--- config.mk ---
export PLATFORM = asap7
export DESIGN_NAME = glitch_detector
export DESIGN_NICKNAME = d
export VERILOG_FILES = /design/src/rtl/glitch_detector.sv
export SDC_FILE = /design/constraint.sdc
export NUM_CORES = 1
export LEC_CHECK = 0
export BUFFER_PORTS_ARGS = -buffer_cell BUFx2_ASAP7_75t_R
export CAP_MARGIN = 30
export CORE_MARGIN = 1.5
export CORE_UTILIZATION = 58
export CORNER = BC
export DETAILED_ROUTE_END_ITERATION = 7
export PLACE_DENSITY = 0.85
export REMOVE_ABC_BUFFERS = 1
export SYNTH_ARGS = -nofsm -noshare
export SYNTH_HDL_FRONTEND = slang
export SYNTH_SLANG_ARGS = --single-unit
--- constraint.sdc ---
# times in ps, capacitances in fF
create_clock -name clk -period 400 [get_ports clk]
set_input_delay 60 -clock clk [delete_from_list [all_inputs] [get_ports clk]]
set_output_delay 60 -clock clk [all_outputs]
set_load 0.5 [all_outputs]
--- src/rtl/glitch_detector.sv ---
// Lockstep comparator for two redundant cores: aligns Core A to Core B's skewed
// timeline, flags divergences and drives an alarm / fatal escalation FSM.
module glitch_detector #(
  parameter int BIT_LENGTH = 32,
  parameter int SKEW       = 2,
  parameter int ERR_LIMIT  = 3,
  parameter int CNT_WIDTH  = 8
) (
  input  logic                  clk,
  input  logic                  reset,
  input  logic                  enable,
  input  logic [BIT_LENGTH-1:0] in_a,
  input  logic                  valid_a,
  input  logic [BIT_LENGTH-1:0] in_b,
  input  logic                  valid_b,
  input  logic                  clear,
  output logic                  mismatch,
  output logic                  alarm,
  output logic                  fatal,
  output logic [CNT_WIDTH-1:0]  err_count,
  output logic [BIT_LENGTH-1:0] snap_a,
  output logic [BIT_LENGTH-1:0] snap_b
);

  typedef enum logic [1:0] {
    MONITOR = 2'd0,
    ALARM   = 2'd1,
    FATAL   = 2'd2
  } state_e;

  localparam logic [CNT_WIDTH-1:0] CNT_MAX   = '1;
  localparam logic [CNT_WIDTH-1:0] LIMIT     = CNT_WIDTH'(ERR_LIMIT);
  localparam logic [2:0]           WARM_INIT = 3'(SKEW);

  logic                  dvalid_a;
  logic [BIT_LENGTH-1:0] din_a;

  state_e                state_q;
  state_e                state_d;
  logic [CNT_WIDTH-1:0]  count_d;
  logic [CNT_WIDTH-1:0]  count_inc;
  logic [BIT_LENGTH-1:0] snap_a_d;
  logic [BIT_LENGTH-1:0] snap_b_d;
  logic                  escalate;

  logic       enable_q;
  logic [2:0] warm_q;
  logic [2:0] warm_eff;
  logic       compare_active;
  logic       diverge;

  // Core A delay line; stage valids are flushed whenever comparison is disabled
  generate
    if (SKEW == 0) begin : g_direct
      assign dvalid_a = valid_a;
      assign din_a    = in_a;
    end else begin : g_delay
      logic [SKEW-1:0]       line_v;
      logic [BIT_LENGTH-1:0] line_d [SKEW];

      always_ff @(posedge clk) begin
        if (!reset || !enable) begin
          line_v <= '0;
        end else begin
          line_v[0] <= valid_a;
          for (int i = 1; i < SKEW; i++) begin
            line_v[i] <= line_v[i-1];
          end
        end
        line_d[0] <= in_a;
        for (int i = 1; i < SKEW; i++) begin
          line_d[i] <= line_d[i-1];
        end
      end

      assign dvalid_a = line_v[SKEW-1];
      assign din_a    = line_d[SKEW-1];
    end
  endgenerate

  // Warm-up reloads on the enable rising edge so the empty delay line is never compared
  always_comb begin
    warm_eff       = (enable && !enable_q) ? WARM_INIT : warm_q;
    compare_active = enable && (warm_eff == 3'd0);
    diverge        = compare_active &&
                     ((dvalid_a != valid_b) ||
                      (dvalid_a && valid_b && (din_a != in_b)));
  end

  always_ff @(posedge clk) begin
    if (!reset) begin
      enable_q <= 1'b0;
      warm_q   <= WARM_INIT;
    end else begin
      enable_q <= enable;
      if (enable) begin
        warm_q <= (warm_eff == 3'd0) ? 3'd0 : warm_eff - 3'd1;
      end
    end
  end

  always_comb begin
    state_d   = state_q;
    count_d   = err_count;
    snap_a_d  = snap_a;
    snap_b_d  = snap_b;
    count_inc = (err_count == CNT_MAX) ? CNT_MAX : err_count + CNT_WIDTH'(1);
    escalate  = (count_inc >= LIMIT);

    if (diverge) begin
      count_d = count_inc;
    end

    case (state_q)
      MONITOR: begin
        if (diverge) begin
          state_d  = escalate ? FATAL : ALARM;
          snap_a_d = din_a;
          snap_b_d = in_b;
        end
      end
      // A divergence in the same cycle as clear keeps the alarm raised
      ALARM: begin
        if (diverge) begin
          state_d = escalate ? FATAL : ALARM;
        end else if (clear) begin
          state_d = MONITOR;
        end
      end
      FATAL: begin
        state_d = FATAL;
      end
      default: begin
        state_d = MONITOR;
      end
    endcase
  end

  always_ff @(posedge clk) begin
    if (!reset) begin
      state_q   <= MONITOR;
      mismatch  <= 1'b0;
      alarm     <= 1'b0;
      fatal     <= 1'b0;
      err_count <= '0;
      snap_a    <= '0;
      snap_b    <= '0;
    end else begin
      state_q   <= state_d;
      mismatch  <= diverge;
      alarm     <= (state_d != MONITOR);
      fatal     <= (state_d == FATAL);
      err_count <= count_d;
      snap_a    <= snap_a_d;
      snap_b    <= snap_b_d;
    end
  end

endmodule

# --- Word-level counts from Yosys, hierarchy flattened ---
# Memory sizes are Yosys's and may differ from the RTL's.
# Index checks and enable logic that the tools add are counted.
totals:
  regBits: 83
  ram_bits: 64
  input_bits: 70
  output_inout_bits: 75
  wordCells: 42
  n_memories: 1
op_classes:
  addsub: 2
  n_lt_le_gt_ge: 1
  eq_ne: 6
  mux: 8
  reduce_logical: 14
memory_table:
  columns: ["memory", "words", "width", "read_ports", "rd_clocked_by_memory_dff", "wr", "line", "rtl"]
  rows:
  - ["g_delay.line_d", 2, 32, 2, 0, 2, "59", "logic [BIT_LENGTH-1:0] line_d [SKEW];"]
op_table:
  columns: ["op", "count"]
  rows:
  - ["inequality test 32 bit", 1]
  - ["adder 8 x 1 -> 8 bit, second input constant", 1]
  - ["== test 8 bit, second input constant", 1]
  - [">= comparator 8 x 2 -> 1 bit, second input constant", 1]
  - ["2-to-1 mux 2 bit", 4]
  - ["2-to-1 mux 8 bit", 1]
  - ["2-to-1 mux 3 bit", 2]
  - ["one-hot mux 2 bit (3 select lines)", 1]
  - ["logical AND 1 bit", 5]
  - ["== test 2 bit, second input constant", 2]
  - ["logical NOT 1 bit", 3]
  - ["logical NOT 3 bit", 1]
  - ["subtractor 3 x 1 -> 3 bit, second input constant", 1]
  - ["== test 2 x 1 -> 1 bit, second input constant", 1]
  - ["logical NOT 2 bit", 1]
  - ["logical OR 1 bit", 2]
  - ["AND reduction 2 bit", 1]
  - ["nonzero test 2 bit", 1]
  - ["inequality test 1 bit", 1]

# --- Longest topological paths before layout ---
# Gate-level depths: netlist of run 1.
depth:
  depth_word: 9
  ltp_mapped: 9
  mapped_depth_nobuf: 6

# --- Worst setup path before layout of run 1 ---
# OpenSTA, ideal clock, no wires.
synth_timing:
  kind: "input -> register"
  from: "in in_b[14]"
  to: "reg snap_a[0]"
  setup_time_ps: 12.4
  t_arrival_ps: 241.6
  t_required_ps: 387.6
  path_slack_ps: 146.0
  path_stages: 8
  path_buffers: 2
  path_cell_list: "AO22x1 OR4x1 OR3x1 OR4x1 BUFx6f NAND2x2 BUFx12f AOI211x1"
synth_via:
  elab_chain_cells: 5
synth_lines:
  columns: ["element", "line", "rtl"]
  rows:
  - ["start: declaration", "14", "input logic [BIT_LENGTH-1:0] in_b,"]
  - ["inequality test 32 bit", "87", "(dvalid_a && valid_b && (din_a != in_b)));"]
  - ["logical AND 1 bit", "87", null]
  - ["logical OR 1 bit", "86", "((dvalid_a != valid_b) ||"]
  - ["logical AND 1 bit", "85", "diverge = compare_active &&"]
  - ["AND reduction 2 bit (no line)", null, null]
  - ["end signal: assignment", "154", "snap_a <= snap_a_d;"]
  - ["end: declaration", "21", "output logic [BIT_LENGTH-1:0] snap_a,"]
# No other way between the ends.
# A chain may end at the register's enable or synchronous reset.

==> impl_results.html, run 1 <==
<table>
<tr><th>Metric</th><th>Value</th></tr>
<tr><th colspan="2">Setup path</th></tr>
<tr><td>Reg2Reg Launch Point</td><td>g_delay.line_d[0][39]</td></tr>
<tr><td>Number of cells on the worst reg-to-reg path</td><td>7</td></tr>
<tr><td>CP required</td><td>about 460 ps</td></tr>
<tr><td>Worst reg2reg setup slack</td><td>between 100 and 150 ps</td></tr>
<tr><td>Kind of end point of the critical path</td><td>flop</td></tr>
<tr><td>Data arrival time of the worst path</td><td>approximately 340 ps</td></tr>
<tr><td>Kind of start point of the critical path</td><td>flop</td></tr>
<tr><td>Reg-to-reg critical path endpoint</td><td>err_count[0]</td></tr>
<tr><td>Highest net fanout along the worst path</td><td>69</td></tr>
<tr><td>Crit Path Category</td><td>flop to flop</td></tr>
<tr><th colspan="2">Placement</th></tr>
<tr><td>Placer Congestion</td><td>about 0.55</td></tr>
<tr><td>Sum of net half-perimeters after detailed placement</td><td>~1200 um</td></tr>
<tr><td>Standard cell area after detailed placement</td><td>slightly above 90 um^2</td></tr>
<tr><td>Place WS</td><td>a little under 90 ps</td></tr>
<tr><td>Quantity of I/O buffers inserted on ports</td><td>around 140</td></tr>
<tr><td>Placed insts</td><td>775</td></tr>
<tr><th colspan="2">Hold path</th></tr>
<tr><td>Worst Hold Endpoint</td><td>g_delay.line_d[0][12]</td></tr>
<tr><td>Startpoint of the tightest hold check path</td><td>in_a[12]</td></tr>
<tr><td>Worst min-delay path category</td><td>input port to flop</td></tr>
<tr><td>Number of stages on the worst hold path</td><td>2</td></tr>
<tr><th colspan="2">Route</th></tr>
<tr><td>Number of vias after detailed routing</td><td>about 5400</td></tr>
<tr><td>M3 Wirelength</td><td>~800 um</td></tr>
<tr><td>Routed length per instance</td><td>~2.0 um</td></tr>
<tr><td>DRC</td><td>0</td></tr>
<tr><td>DRT M2 WL</td><td>586 um</td></tr>
<tr><td>Post-route antenna net violation count</td><td>0</td></tr>
<tr><td>Drt first-iter violations</td><td>approximately 130</td></tr>
<tr><td>Overall routed net length</td><td>about 1700 um</td></tr>
<tr><td>M4 WL post-DR</td><td>204 um</td></tr>
<tr><td>Iteration count of the initial detailed-routing pass</td><td>3</td></tr>
<tr><td>Average via count per standard cell</td><td>about 6.4</td></tr>
<tr><th colspan="2">Yosys</th></tr>
<tr><td>Fraction of the mapped netlist area in adder cells</td><td>0</td></tr>
<tr><td>Number of synthesis warnings</td><td>1</td></tr>
<tr><td>Area share of and/or/nand/nor cells after synthesis</td><td>0.138</td></tr>
<tr><td>Syn Std Cell Area</td><td>~83 um^2</td></tr>
<tr><td>Post-synthesis compound-gate area fraction</td><td>0.181</td></tr>
<tr><td>Xor-xnor portion of the synthesized cell area</td><td>0.0500</td></tr>
<tr><td>Average size of a mapped cell</td><td>about 0.15 um^2</td></tr>
<tr><td>Dominant combinational cell family by area after synthesis</td><td>compound AO/OA/AOI/OAI gates</td></tr>
<tr><td>Sequential area share after synthesis</td><td>0.511</td></tr>
<tr><td>FF+latch count, synth</td><td>between 100 and 150</td></tr>
<tr><td>Syn Inst Count</td><td>570</td></tr>
<tr><td>Number of distinct library cell variants in the gate-level netlist after synthesis</td><td>31</td></tr>
<tr><th colspan="2">Die</th></tr>
<tr><td>Starting Density</td><td>0.601</td></tr>
<tr><td>IO Count</td><td>about 150</td></tr>
<tr><td>Die Outline Area</td><td>around 220 um^2</td></tr>
<tr><td>X dimension of the die</td><td>around 15 um</td></tr>
<tr><td>Standard-cell rows</td><td>43</td></tr>
<tr><td>Die height</td><td>15.0 um</td></tr>
<tr><td>Area of the core</td><td>between 100 and 150 um^2</td></tr>
<tr><th colspan="2">STA</th></tr>
<tr><td>Max Freq</td><td>3580 MHz</td></tr>
<tr><td>Setup repair after global routing missed its margin</td><td>false</td></tr>
<tr><td>Final count of negative-setup-slack endpoints</td><td>0</td></tr>
<tr><td>Final worst slack</td><td>about 120 ps</td></tr>
<tr><td>Worst hold slack</td><td>around 8 ps</td></tr>
<tr><td>Final Hold Vio Count</td><td>0</td></tr>
<tr><td>Shortest clock period the worst path allows after layout</td><td>roughly 280 ps</td></tr>
<tr><td>Setup TNS after final layout</td><td>0 ps</td></tr>
<tr><td>Final slew viol count</td><td>0</td></tr>
<tr><td>Worst Skew</td><td>approximately 4.0 ps</td></tr>
<tr><td>Worst Max-Slew Pin Slew</td><td>between 150 and 200 ps</td></tr>
<tr><td>Period Utilization, post-route</td><td>0.698</td></tr>
<tr><td>Headroom to the max-slew limit</td><td>0.475</td></tr>
<tr><th colspan="2">GRT</th></tr>
<tr><td>Sum of overflow across all layers after global routing</td><td>0</td></tr>
<tr><td>GR Util All Layers</td><td>0.0903</td></tr>
<tr><td>First-pass GRT wire length</td><td>between 2000 and 3000 um</td></tr>
<tr><td>Vias in the first global route</td><td>between 5000 and 6000</td></tr>
<tr><td>Largest net degree at the start of global routing</td><td>70</td></tr>
<tr><th colspan="2">Power and ir drop</th></tr>
<tr><td>Final Total Pwr</td><td>1.21 mW</td></tr>
<tr><td>Cell Int Power</td><td>930 uW</td></tr>
<tr><td>Reg power frac</td><td>0.473</td></tr>
<tr><td>Leakage power summed over all cells</td><td>approximately 58 nW</td></tr>
<tr><td>Switching power share of the total</td><td>0.229</td></tr>
<tr><td>Combinational share of power</td><td>0.065</td></tr>
<tr><td>Worst voltage drop across the vdd grid</td><td>between 4000 and 5000 uV</td></tr>
<tr><td>Share of power burned in the clock network</td><td>0.462</td></tr>
<tr><td>Pwr/cell area</td><td>roughly 12000 mW/mm^2</td></tr>
<tr><td>Net Switching</td><td>approximately 280 uW</td></tr>
<tr><th colspan="2">Finish</th></tr>
<tr><td>Area Overhead vs Synth</td><td>21.4%</td></tr>
<tr><td>Antenna diode count</td><td>0</td></tr>
<tr><td>Count of non-filler cells in the finished layout</td><td>roughly 840</td></tr>
<tr><td>Final Instance Area</td><td>about 100 um^2</td></tr>
<tr><td>Count of filler cells inserted in the layout</td><td>585</td></tr>
<tr><td>Final core utilization</td><td>0.730</td></tr>
<tr><td>Area used by sequential logic in the layout</td><td>about 43 um^2</td></tr>
<tr><td>Share of cells above drive strength 1</td><td>0.340</td></tr>
<tr><td>Post-layout nets</td><td>810</td></tr>
<tr><td>Multi-input gate area</td><td>between 30 and 40 um^2</td></tr>
<tr><th colspan="2">Flow run</th></tr>
<tr><td>Total of max-cap violations</td><td>0</td></tr>
<tr><th colspan="2">Clock tree</th></tr>
<tr><td>CTS clk-pin slew, worst paths</td><td>13 ps</td></tr>
<tr><td>Deepest level of the CTS H-tree</td><td>4</td></tr>
<tr><td>Deepest clock path buffer count</td><td>2</td></tr>
<tr><td>Number of buffers inserted during clock tree synthesis</td><td>17</td></tr>
<tr><td>Total of hold buffers inserted after clock tree synthesis</td><td>32</td></tr>
<tr><td>CTS resizes</td><td>0</td></tr>
<tr><td>Post-CTS Setup Repair Bufs</td><td>0</td></tr>
<tr><td>Clock tree from TritonCTS</td><td>built</td></tr>
<tr><td>Latest clock arrival within the worst-skew pair</td><td>62 ps</td></tr>
<tr><td>Root buffer cell</td><td>BUFx4_ASAP7_75t_R</td></tr>
<tr><td>Number of sinks handled by clock tree synthesis</td><td>~150</td></tr>
<tr><th colspan="2">Status</th></tr>
<tr><td>Run status</td><td>complete, no violations</td></tr>
</table>
[worst max-delay path by stage]
stage | from | cells after the start | slack [ps] | to
after floorplan | in_b[14] | 6 | -70 | snap_a[0]
after detailed placement | in_b[1] | 8 | 87 | err_count[0]
after global placement | in_b[1] | 8 | 90 | err_count[0]
after CTS | g_delay.line_d[0][59] | 7 | 123 | err_count[0]
after global routing | g_delay.line_d[0][59] | 7 | 114 | err_count[3]
final | g_delay.line_d[0][39] | 7 | 121 | err_count[0]
[layer usage]
layer,vias to the layer above,track usage,share of wire
M1,2165,-,-
M2,2748,0.181,0.35
M3,354,0.178,0.48
M4,86,0.0527,0.12
M5,0,0.0312,0.043
M6,0,0,0
M7,-,0,0
[synth_stat cells (all sizes together)]
master,number,share of area
AND2,6,0.0063
AND3,76,0.080
AND4,4,0.0049
AO21,1,0.0010
AO22,3,0.0047
AO221,2,0.0035
AO32,2,0.0028
AOI211,67,0.14
BUF,30,0.041
DFFHQN,146,0.51
INV,150,0.079
NAND2,5,0.0059
NAND3,1,0.0019
NOR2,8,0.0084
NOR3,3,0.0058
OA21,7,0.0086
OA211,8,0.011
OA22,1,0.0017
OA31,2,0.0052
OAI21,1,0.0014
OR2,3,0.0031
OR3,8,0.0084
OR4,9,0.011
OR5,2,0.0028
XNOR2,22,0.044
XOR2,3,0.0058
[cell usage in the layout, fill, tap and decap left out, types with 4 or more instances in the layout]
master,instances
BUFx2_ASAP7_75t_R,177
INVx1_ASAP7_75t_R,149
DFFHQNx1_ASAP7_75t_R,146
AND3x1_ASAP7_75t_R,76
AOI211x1_ASAP7_75t_R,67
BUFx10_ASAP7_75t_R,16
XNOR2x2_ASAP7_75t_R,11
XNOR2x1_ASAP7_75t_R,11
OR3x1_ASAP7_75t_R,8
OA211x2_ASAP7_75t_R,8
NOR2x1_ASAP7_75t_R,8
OR4x1_ASAP7_75t_R,8
OA21x2_ASAP7_75t_R,7
AND2x2_ASAP7_75t_R,6
NAND2x1_ASAP7_75t_R,4
AND4x1_ASAP7_75t_R,4
INVx3_ASAP7_75t_R,4
[registers in the layout (all words and copies together), names as in the netlist]
name and cells:
alarm 1, enable_q 1, err_count 8, fatal 1, g_delay.line_d 64, g_delay.line_v 2, mismatch 1, snap_a 32
snap_b 32, state_q 1, warm_q 3
[final cells by class]
type / instances / share of cell area
Clock buffer: 22 / 0.0441
Clock inverter: 9 / 0.00822
Inverter: 150 / 0.0650
Multi-Input combinational cell: 244 / 0.304
Sequential cell: 146 / 0.421
Tap cell: 86 / 0.0248
Timing Repair Buffer: 181 / 0.132
[cell families after synthesis]
family                    after synthesis
and+or+nand+nor                       125
DFF                                   146
AOI/OAI and AO/OA                      94
xor gates and xnor gates               25
buffers and inverters                 180
[critical path, stage by stage (launching register included)]
cell and delay, ps:
DFFHQNx1_ASAP7_75t_R 44, AO22x1_ASAP7_75t_R 25, AO221x1_ASAP7_75t_R 27, OR3x1_ASAP7_75t_R 24, OR4x2_ASAP7_75t_R 36, BUFx3_ASAP7_75t_R 44, AND2x2_ASAP7_75t_R 38, OA211x2_ASAP7_75t_R 24
[power groups by stage]
| stage | Sequential [mW] | Combinational, mW | Clock, mW |
|---|---|---|---|
| floorplan | 0.584 | 0.0431 | 0 |
| global placement | 0.585 | 0.0699 | 0 |
| detailed placement | 0.586 | 0.0710 | 0 |
| CTS | 0.570 | 0.0781 | 0.560 |
| global route | 0.571 | 0.0817 | 0.577 |
| finish | 0.570 | 0.0781 | 0.558 |
No activity file was read; power rests on OpenSTA's default activity.
==> run 2: changes to the inputs <==
--- a/config.mk
+++ b/config.mk
@@ -8,10 +8,10 @@
 export BUFFER_PORTS_ARGS = -buffer_cell BUFx2_ASAP7_75t_R
 export CAP_MARGIN = 30
 export CORE_MARGIN = 1.5
-export CORE_UTILIZATION = 58
+export CORE_UTILIZATION = 55
 export CORNER = BC
 export DETAILED_ROUTE_END_ITERATION = 7
-export PLACE_DENSITY = 0.85
+export PLACE_DENSITY = 0.82
 export REMOVE_ABC_BUFFERS = 1
 export SYNTH_ARGS = -nofsm -noshare
 export SYNTH_HDL_FRONTEND = slang
==> constraint.sdc (replaced) <==
# times in ps, capacitances in fF
create_clock -name clk -period 265 [get_ports clk]
set_input_delay 39.75 -clock clk [delete_from_list [all_inputs] [get_ports clk]]
set_output_delay 39.75 -clock clk [all_outputs]
set_load 0.5 [all_outputs]
==> run 2 against run 1 <==
Global-route usage is 0.13 points higher. Die area up 4.4%. Register-to-register slack got worse by 100 ps. First-iteration DRC count up 1.6%. Total power grew 53%. Clock skew up 0.75 ps. Critical path type unchanged. Largest cell class unchanged. Largest power group unchanged.
==> impl_results.html, run 2 (synthesis results as in run 1) <==
<table>
<tr><th>Metric</th><th>Value</th></tr>
<tr><th colspan="2">Placement</th></tr>
<tr><td>Quantity of I/O buffers inserted on ports</td><td>144 (unchanged)</td></tr>
<tr><td>Standard cell area after detailed placement</td><td>94.5 um^2 (+1.1%)</td></tr>
<tr><td>Placer Congestion</td><td>0.565 (+2.1%)</td></tr>
<tr><td>Sum of net half-perimeters after detailed placement</td><td>1170 um (-0.72%)</td></tr>
<tr><td>Placed insts</td><td>783 (+1.0%)</td></tr>
<tr><th colspan="2">GRT</th></tr>
<tr><td>Sum of overflow across all layers after global routing</td><td>0 (unchanged)</td></tr>
<tr><td>Largest net degree at the start of global routing</td><td>54 (-23%)</td></tr>
<tr><td>First-pass GRT wire length</td><td>2710 um (+3.7%)</td></tr>
<tr><td>GR Util All Layers</td><td>0.0916 (+0.00126)</td></tr>
<tr><td>Vias in the first global route</td><td>5629 (+5.0%)</td></tr>
<tr><th colspan="2">Finish</th></tr>
<tr><td>Most common cell after layout, fill and taps aside</td><td>BUFx2_ASAP7_75t_R</td></tr>
<tr><td>Count of non-filler cells in the finished layout</td><td>908 (+8.4%)</td></tr>
<tr><td>Post-layout nets</td><td>876 (+8.1%)</td></tr>
<tr><td>Antenna diode count</td><td>0 (unchanged)</td></tr>
<tr><td>Share of cells above drive strength 1</td><td>0.394 (+0.0532)</td></tr>
<tr><td>Largest register FFs</td><td>64 (unchanged)</td></tr>
<tr><td>Largest reg by FF count</td><td>g_delay.line_d</td></tr>
<tr><td>Area Overhead vs Synth</td><td>28.0%</td></tr>
<tr><td>Regs by FF count</td><td>g_delay.line_d x64, snap_a x32, snap_b x32</td></tr>
<tr><td>Final Instance Area</td><td>107 um^2 (+5.5%)</td></tr>
<tr><td>Count of filler cells inserted in the layout</td><td>640 (+9.4%)</td></tr>
<tr><td>Area used by sequential logic in the layout</td><td>42.6 um^2 (unchanged)</td></tr>
<tr><td>Multi-input gate area</td><td>30.8 um^2 (unchanged)</td></tr>
<tr><td>Top library cells by usage in the layout, fill and taps aside</td><td>BUFx2_ASAP7_75t_R, INVx1_ASAP7_75t_R, DFFHQNx1_ASAP7_75t_R</td></tr>
<tr><th colspan="2">Clock tree</th></tr>
<tr><td>Number of sinks handled by clock tree synthesis</td><td>146 (unchanged)</td></tr>
<tr><td>Deepest level of the CTS H-tree</td><td>4 (unchanged)</td></tr>
<tr><td>Number of buffers inserted during clock tree synthesis</td><td>17 (unchanged)</td></tr>
<tr><td>Root buffer cell</td><td>BUFx4_ASAP7_75t_R</td></tr>
<tr><td>Clock tree from TritonCTS</td><td>built</td></tr>
<tr><td>Total of hold buffers inserted after clock tree synthesis</td><td>89 (+180%)</td></tr>
<tr><td>CTS resizes</td><td>0 (unchanged)</td></tr>
<tr><td>CTS clk-pin slew, worst paths</td><td>12 ps (about the same)</td></tr>
<tr><td>Latest clock arrival within the worst-skew pair</td><td>63 ps (about the same)</td></tr>
<tr><td>Deepest clock path buffer count</td><td>2 (unchanged)</td></tr>
<tr><td>Post-CTS Setup Repair Bufs</td><td>0 (unchanged)</td></tr>
<tr><th colspan="2">Route</th></tr>
<tr><td>Routed length per instance</td><td>1.91 um (-3.3%)</td></tr>
<tr><td>Number of vias after detailed routing</td><td>5697 (+6.4%)</td></tr>
<tr><td>DRC</td><td>0 (unchanged)</td></tr>
<tr><td>Iteration count of the initial detailed-routing pass</td><td>4 (+1)</td></tr>
<tr><td>Drt first-iter violations</td><td>131 (+1.6%)</td></tr>
<tr><td>Overall routed net length</td><td>1740 um (+4.8%)</td></tr>
<tr><td>Average via count per standard cell</td><td>6.27 (-1.8%)</td></tr>
<tr><td>Post-route antenna net violation count</td><td>0 (unchanged)</td></tr>
<tr><th colspan="2">Die</th></tr>
<tr><td>X dimension of the die</td><td>15.3 um (+2.2%)</td></tr>
<tr><td>Starting Density</td><td>0.559 (-0.0419)</td></tr>
<tr><td>Die height</td><td>15.3 um (+2.2%)</td></tr>
<tr><td>Area of the core</td><td>149 um^2 (+7.5%)</td></tr>
<tr><td>IO Count</td><td>145 (unchanged)</td></tr>
<tr><td>Die Outline Area</td><td>234 um^2 (+4.4%)</td></tr>
<tr><td>Standard-cell rows</td><td>45 (+4.7%)</td></tr>
<tr><th colspan="2">Setup path</th></tr>
<tr><td>Data arrival time of the worst path</td><td>303 ps (-35 ps)</td></tr>
<tr><td>CP max-delay cell</td><td>OR4x2_ASAP7_75t_R</td></tr>
<tr><td>Highest net fanout along the worst path</td><td>36 (-48%)</td></tr>
<tr><td>CP required</td><td>320 ps (-139 ps)</td></tr>
<tr><td>Critical path cell sequence</td><td>AO22x1, OR4x1, OR3x1, OR4x2, NAND2x2, BUFx6f, AOI211x1</td></tr>
<tr><td>Kind of end point of the critical path</td><td>flop</td></tr>
<tr><td>Largest stage delay, worst path</td><td>42 ps (-2 ps)</td></tr>
<tr><td>Crit Path Category</td><td>flop to flop</td></tr>
<tr><td>Kind of start point of the critical path</td><td>flop</td></tr>
<tr><th colspan="2">Power and ir drop</th></tr>
<tr><td>Cell Int Power</td><td>1.45 mW (+56%)</td></tr>
<tr><td>Worst voltage drop across the vdd grid</td><td>5800 uV (+18%)</td></tr>
<tr><td>Net Switching</td><td>400 uW (+45%)</td></tr>
<tr><td>Combinational share of power</td><td>0.076 (+0.011)</td></tr>
<tr><td>Pwr/cell area</td><td>17300 mW/mm^2 (+45%)</td></tr>
<tr><td>Share of power burned in the clock network</td><td>0.458 (-0.004)</td></tr>
<tr><td>Final Total Pwr</td><td>1.85 mW (+53%)</td></tr>
<tr><td>Reg power frac</td><td>0.466 (-0.007)</td></tr>
<tr><td>Leakage power summed over all cells</td><td>61.8 nW (+7.1%)</td></tr>
<tr><td>Switching power share of the total</td><td>0.216 (-0.0128)</td></tr>
<tr><th colspan="2">STA</th></tr>
<tr><td>Final count of negative-setup-slack endpoints</td><td>0 (unchanged)</td></tr>
<tr><td>Final Hold Vio Count</td><td>0 (unchanged)</td></tr>
<tr><td>Worst Max-Slew Pin Slew</td><td>96.1 ps (-72.0 ps)</td></tr>
<tr><td>Final slew viol count</td><td>0 (unchanged)</td></tr>
<tr><td>Shortest clock period the worst path allows after layout</td><td>248 ps (-31.0 ps)</td></tr>
<tr><td>Setup repair after global routing missed its margin</td><td>false</td></tr>
<tr><td>Worst Skew</td><td>4.80 ps (+0.754 ps)</td></tr>
<tr><td>Headroom to the max-slew limit</td><td>0.700 (+0.225)</td></tr>
<tr><td>Max Freq</td><td>4030 MHz (+13%)</td></tr>
<tr><td>Setup TNS after final layout</td><td>0 ps (unchanged)</td></tr>
<tr><td>Period Utilization, post-route</td><td>0.937 (+0.238)</td></tr>
<tr><th colspan="2">Status</th></tr>
<tr><td>Run status</td><td>complete, no violations</td></tr>
<tr><th colspan="2">Hold path</th></tr>
<tr><td>Worst min-delay path category</td><td>input port to flop</td></tr>
<tr><th colspan="2">Flow run</th></tr>
<tr><td>Total of max-cap violations</td><td>0 (unchanged)</td></tr>
</table>
## run 2: path summary, 6_finish.rpt
check / start / endpoint / slack [ps] / cells after the start
worst min register to register: g_delay.line_d[0][11] / g_delay.line_d[0][43] / 25 / 1
worst max-delay path: g_delay.line_d[0][33] / snap_b[17] / 17 / 7
worst max register to register: g_delay.line_d[0][33] / snap_b[17] / 17 / 7
worst min-delay path: in_a[30] / g_delay.line_d[0][30] / 2 / 3
## run 2: layout make-up
class | count | share of cell area
multi-input combinational | 244 | 0.289
sequential | 146 | 0.399
timing repair buffer | 247 | 0.176
clock inverter | 6 | 0.00437
tap | 90 | 0.0246
clock buffer | 25 | 0.0458
inverter | 150 | 0.0616
## run 2: critical path, delay by kind of cell, from the launching register on
kind / cells / cell delay (ps)
buf+inv: 1 / 29
flops: 1 / 40
compound gates: 2 / 47
simple gates: 4 / 114
## run 2: through the flow
step / setup slack (ps) / hold slack [ps] / utilization
after global routing: 8.24 / 0.0501 / 0.716
after CTS: 20.1 / 0.0331 / 0.714
after global placement: 9.21 / 28.2 / 0.634
after detailed placement: 5.74 / 28.4 / 0.634
final: 16.8 / 2.28 / 0.716
after floorplan: -185 / 28.2 / -
## run 2: routing by layer
layer / wire [um] / global-route usage / vias to the layer above / share of wire
M7: 0 / 0 / - / 0
M6: 0 / 0 / 0 / 0
M5: 84 / 0.0352 / 0 / 0.048
M4: 192 / 0.0463 / 92 / 0.11
M3: 859 / 0.185 / 357 / 0.50
M2: 598 / 0.182 / 2950 / 0.34
M1: - / - / 2298 / -
## run 2: power by group through the flow
stage	Combinational [mW]	Sequential [mW]	Clock, mW
finish	0.140	0.861	0.847
CTS	0.138	0.861	0.851
global route	0.147	0.862	0.877
floorplan	0.0651	0.882	0
global placement	0.108	0.884	0
detailed placement	0.109	0.884	0
==> run 3: changes to the inputs <==
==> constraint.sdc (replaced) <==
# times in ps, capacitances in fF
create_clock -name clk -period 265 [get_ports clk]
set_input_delay 53 -clock clk [delete_from_list [all_inputs] [get_ports clk]]
set_output_delay 53 -clock clk [all_outputs]
set_load 0.5 [all_outputs]
==> run 3 against run 2 <==
Core utilization down 2.7 points. Critical path depth unchanged. Count of clock-buffer cells in the layout grew 3. Sequential cell count unchanged. Largest power group unchanged. Worst setup slack worse by 4.7 ps. Cell count is 5.9% lower. Final area is 3.7% lower. Register-to-register slack got worse by 5 ps. Critical path type unchanged.
==> impl_results.html, run 3 (synthesis results as in run 1) <==
<table>
<tr><th>Metric</th><th>Value</th></tr>
<tr><th colspan="2">Power and ir drop</th></tr>
<tr><td>Worst voltage drop across the vdd grid</td><td>6060 uV (+4.5%)</td></tr>
<tr><td>Reg power frac</td><td>0.470 (+0.004)</td></tr>
<tr><td>Pwr/cell area</td><td>17900 mW/mm^2 (+3.1%)</td></tr>
<tr><td>Leakage power summed over all cells</td><td>59.7 nW (-3.4%)</td></tr>
<tr><td>Final Total Pwr</td><td>1.83 mW (-0.76%)</td></tr>
<tr><td>Net Switching</td><td>379 uW (-5.1%)</td></tr>
<tr><td>Cell Int Power</td><td>1.45 mW (+0.45%)</td></tr>
<tr><td>Share of power burned in the clock network</td><td>0.465 (+0.007)</td></tr>
<tr><td>Combinational share of power</td><td>0.066 (-0.010)</td></tr>
<tr><td>Switching power share of the total</td><td>0.207 (-0.00956)</td></tr>
<tr><th colspan="2">Placement</th></tr>
<tr><td>Sum of net half-perimeters after detailed placement</td><td>1200 um (+2.3%)</td></tr>
<tr><td>Placer Congestion</td><td>0.573 (+1.5%)</td></tr>
<tr><td>Place WS</td><td>1.11 ps (-4.63 ps)</td></tr>
<tr><td>Quantity of I/O buffers inserted on ports</td><td>144 (unchanged)</td></tr>
<tr><td>Placed insts</td><td>790 (+0.89%)</td></tr>
<tr><th colspan="2">Route</th></tr>
<tr><td>DRT M2 WL</td><td>621 um (+3.8%)</td></tr>
<tr><td>Post-route antenna net violation count</td><td>0 (unchanged)</td></tr>
<tr><td>Average via count per standard cell</td><td>6.42 (+2.3%)</td></tr>
<tr><td>Drt first-iter violations</td><td>140 (+6.9%)</td></tr>
<tr><td>DRC</td><td>0 (unchanged)</td></tr>
<tr><td>Number of vias after detailed routing</td><td>5479 (-3.8%)</td></tr>
<tr><td>Routed length per instance</td><td>1.93 um (+1.1%)</td></tr>
<tr><td>M3 Wirelength</td><td>762 um (-11%)</td></tr>
<tr><td>Iteration count of the initial detailed-routing pass</td><td>3 (-1)</td></tr>
<tr><td>Overall routed net length</td><td>1650 um (-4.9%)</td></tr>
<tr><td>M4 WL post-DR</td><td>177 um (-7.8%)</td></tr>
<tr><th colspan="2">Clock tree</th></tr>
<tr><td>Latest clock arrival within the worst-skew pair</td><td>61 ps (about the same)</td></tr>
<tr><td>Number of sinks handled by clock tree synthesis</td><td>146 (unchanged)</td></tr>
<tr><td>Clock tree from TritonCTS</td><td>built</td></tr>
<tr><td>CTS clk-pin slew, worst paths</td><td>12 ps (about the same)</td></tr>
<tr><td>Root buffer cell</td><td>BUFx4_ASAP7_75t_R</td></tr>
<tr><td>Deepest clock path buffer count</td><td>2 (unchanged)</td></tr>
<tr><td>Deepest level of the CTS H-tree</td><td>4 (unchanged)</td></tr>
<tr><td>Number of buffers inserted during clock tree synthesis</td><td>17 (unchanged)</td></tr>
<tr><th colspan="2">Die</th></tr>
<tr><td>X dimension of the die</td><td>15.3 um (unchanged)</td></tr>
<tr><td>Standard-cell rows</td><td>45 (unchanged)</td></tr>
<tr><td>Area of the core</td><td>149 um^2 (unchanged)</td></tr>
<tr><td>Starting Density</td><td>0.559 (unchanged)</td></tr>
<tr><td>Die Outline Area</td><td>234 um^2 (unchanged)</td></tr>
<tr><td>Die height</td><td>15.3 um (unchanged)</td></tr>
<tr><td>IO Count</td><td>145 (unchanged)</td></tr>
<tr><th colspan="2">STA</th></tr>
<tr><td>Setup repair after global routing missed its margin</td><td>false</td></tr>
<tr><td>Worst Skew</td><td>4.00 ps (-0.801 ps)</td></tr>
<tr><td>Worst hold slack</td><td>3.07 ps (+0.791 ps)</td></tr>
<tr><td>Headroom to the max-slew limit</td><td>0.790 (+0.0905)</td></tr>
<tr><td>Final count of negative-setup-slack endpoints</td><td>0 (unchanged)</td></tr>
<tr><td>Period Utilization, post-route</td><td>0.954 (+0.0176)</td></tr>
<tr><td>Shortest clock period the worst path allows after layout</td><td>253 ps (+4.67 ps)</td></tr>
<tr><td>Final slew viol count</td><td>0 (unchanged)</td></tr>
<tr><td>Worst Max-Slew Pin Slew</td><td>67.1 ps (-28.9 ps)</td></tr>
<tr><td>Max Freq</td><td>3950 MHz (-1.8%)</td></tr>
<tr><td>Final Hold Vio Count</td><td>0 (unchanged)</td></tr>
<tr><td>Final worst slack</td><td>12.2 ps (-4.67 ps)</td></tr>
<tr><th colspan="2">Finish</th></tr>
<tr><td>Post-layout nets</td><td>824 (-5.9%)</td></tr>
<tr><td>Largest reg by FF count</td><td>g_delay.line_d</td></tr>
<tr><td>Top library cells by usage in the layout, fill and taps aside</td><td>BUFx2_ASAP7_75t_R, INVx1_ASAP7_75t_R, DFFHQNx1_ASAP7_75t_R</td></tr>
<tr><td>Largest register FFs</td><td>64 (unchanged)</td></tr>
<tr><td>Area Overhead vs Synth</td><td>23.3%</td></tr>
<tr><td>Share of cells above drive strength 1</td><td>0.351 (-0.0429)</td></tr>
<tr><td>Regs by FF count</td><td>g_delay.line_d x64, snap_a x32, snap_b x32</td></tr>
<tr><td>Count of non-filler cells in the finished layout</td><td>854 (-5.9%)</td></tr>
<tr><td>Antenna diode count</td><td>0 (unchanged)</td></tr>
<tr><td>Most common cell after layout, fill and taps aside</td><td>BUFx2_ASAP7_75t_R</td></tr>
<tr><th colspan="2">Setup path</th></tr>
<tr><td>Data arrival time of the worst path</td><td>299 ps (-4 ps)</td></tr>
<tr><td>Kind of start point of the critical path</td><td>flop</td></tr>
<tr><td>Number of cells on the worst reg-to-reg path</td><td>7 (unchanged)</td></tr>
<tr><td>Crit Path Category</td><td>flop to flop</td></tr>
<tr><td>CP required</td><td>312 ps (-8 ps)</td></tr>
<tr><td>Kind of end point of the critical path</td><td>flop</td></tr>
<tr><td>Highest net fanout along the worst path</td><td>31 (-14%)</td></tr>
<tr><th colspan="2">Status</th></tr>
<tr><td>Run status</td><td>complete, no violations</td></tr>
<tr><th colspan="2">GRT</th></tr>
<tr><td>First-pass GRT wire length</td><td>2610 um (-3.9%)</td></tr>
<tr><td>Largest net degree at the start of global routing</td><td>36 (-33%)</td></tr>
<tr><td>Sum of overflow across all layers after global routing</td><td>0 (unchanged)</td></tr>
<tr><td>Vias in the first global route</td><td>5392 (-4.2%)</td></tr>
<tr><td>GR Util All Layers</td><td>0.0874 (-0.00418)</td></tr>
<tr><th colspan="2">Hold path</th></tr>
<tr><td>Number of stages on the worst hold path</td><td>2 (-1)</td></tr>
<tr><td>Worst min-delay path category</td><td>input port to flop</td></tr>
<tr><th colspan="2">Flow run</th></tr>
<tr><td>Total of max-cap violations</td><td>0 (unchanged)</td></tr>
</table>
-- run 3: worst paths after layout --
check,from,endpoint,slack (ps)
setup / recovery,g_delay.line_d[0][39],snap_a[8],12
hold / removal,in_a[10],g_delay.line_d[0][10],3
setup reg to reg,g_delay.line_d[0][39],snap_a[8],12
hold reg to reg,g_delay.line_d[0][28],g_delay.line_d[0][60],25
-- run 3: layer usage --
layer / up-vias / part of all wire / track usage
M1: 2191 / - / -
M2: 2841 / 0.38 / 0.190
M3: 355 / 0.46 / 0.166
M4: 90 / 0.11 / 0.0375
M5: 2 / 0.053 / 0.0357
M6: 0 / 0 / 0
M7: - / 0 / 0
-- run 3: cell type report --
type | instances | area [um^2]
Clock buffer | 28 | 5.28
Clock inverter | 1 | 0.0729
Fill cell | 642 | 46.2
Inverter | 150 | 6.58
Multi-Input combinational cell | 244 | 30.8
Sequential cell | 146 | 42.6
Tap cell | 90 | 2.62
Timing Repair Buffer | 195 | 14.8
-- run 3: critical path: stages, from the launching register on --
cell and delay [ps]:
DFFHQNx1_ASAP7_75t_R 43, AO22x1_ASAP7_75t_R 24, AO221x1_ASAP7_75t_R 28, OR3x1_ASAP7_75t_R 25, OR4x2_ASAP7_75t_R 41, BUFx3_ASAP7_75t_R 31
AND3x1_ASAP7_75t_R 23, AOI211x1_ASAP7_75t_R 11
-- run 3: what timing repair did --
item	in CTS	in global routing
gates resized for setup	0	0
hold buffers	32	3
hold endpoints to repair	32	3
setup buffers	0	0
-- run 3: power groups by stage --
stage	Sequential, mW	Combinational, mW	Clock [mW]
final	0.861	0.121	0.852
after global routing	0.862	0.127	0.883
after CTS	0.862	0.120	0.856
after detailed placement	0.884	0.109	0
after global placement	0.884	0.108	0
after floorplan	0.882	0.0651	0
-- run 3: stage by stage --
step	setup TNS, ps	utilization	instance area (um^2)
global placement	0	0.637	94.8
finish	0	0.690	103
floorplan	-13199	-	79.9
global route	0	0.690	103
CTS	0	0.688	102
detailed placement	0	0.637	94.8
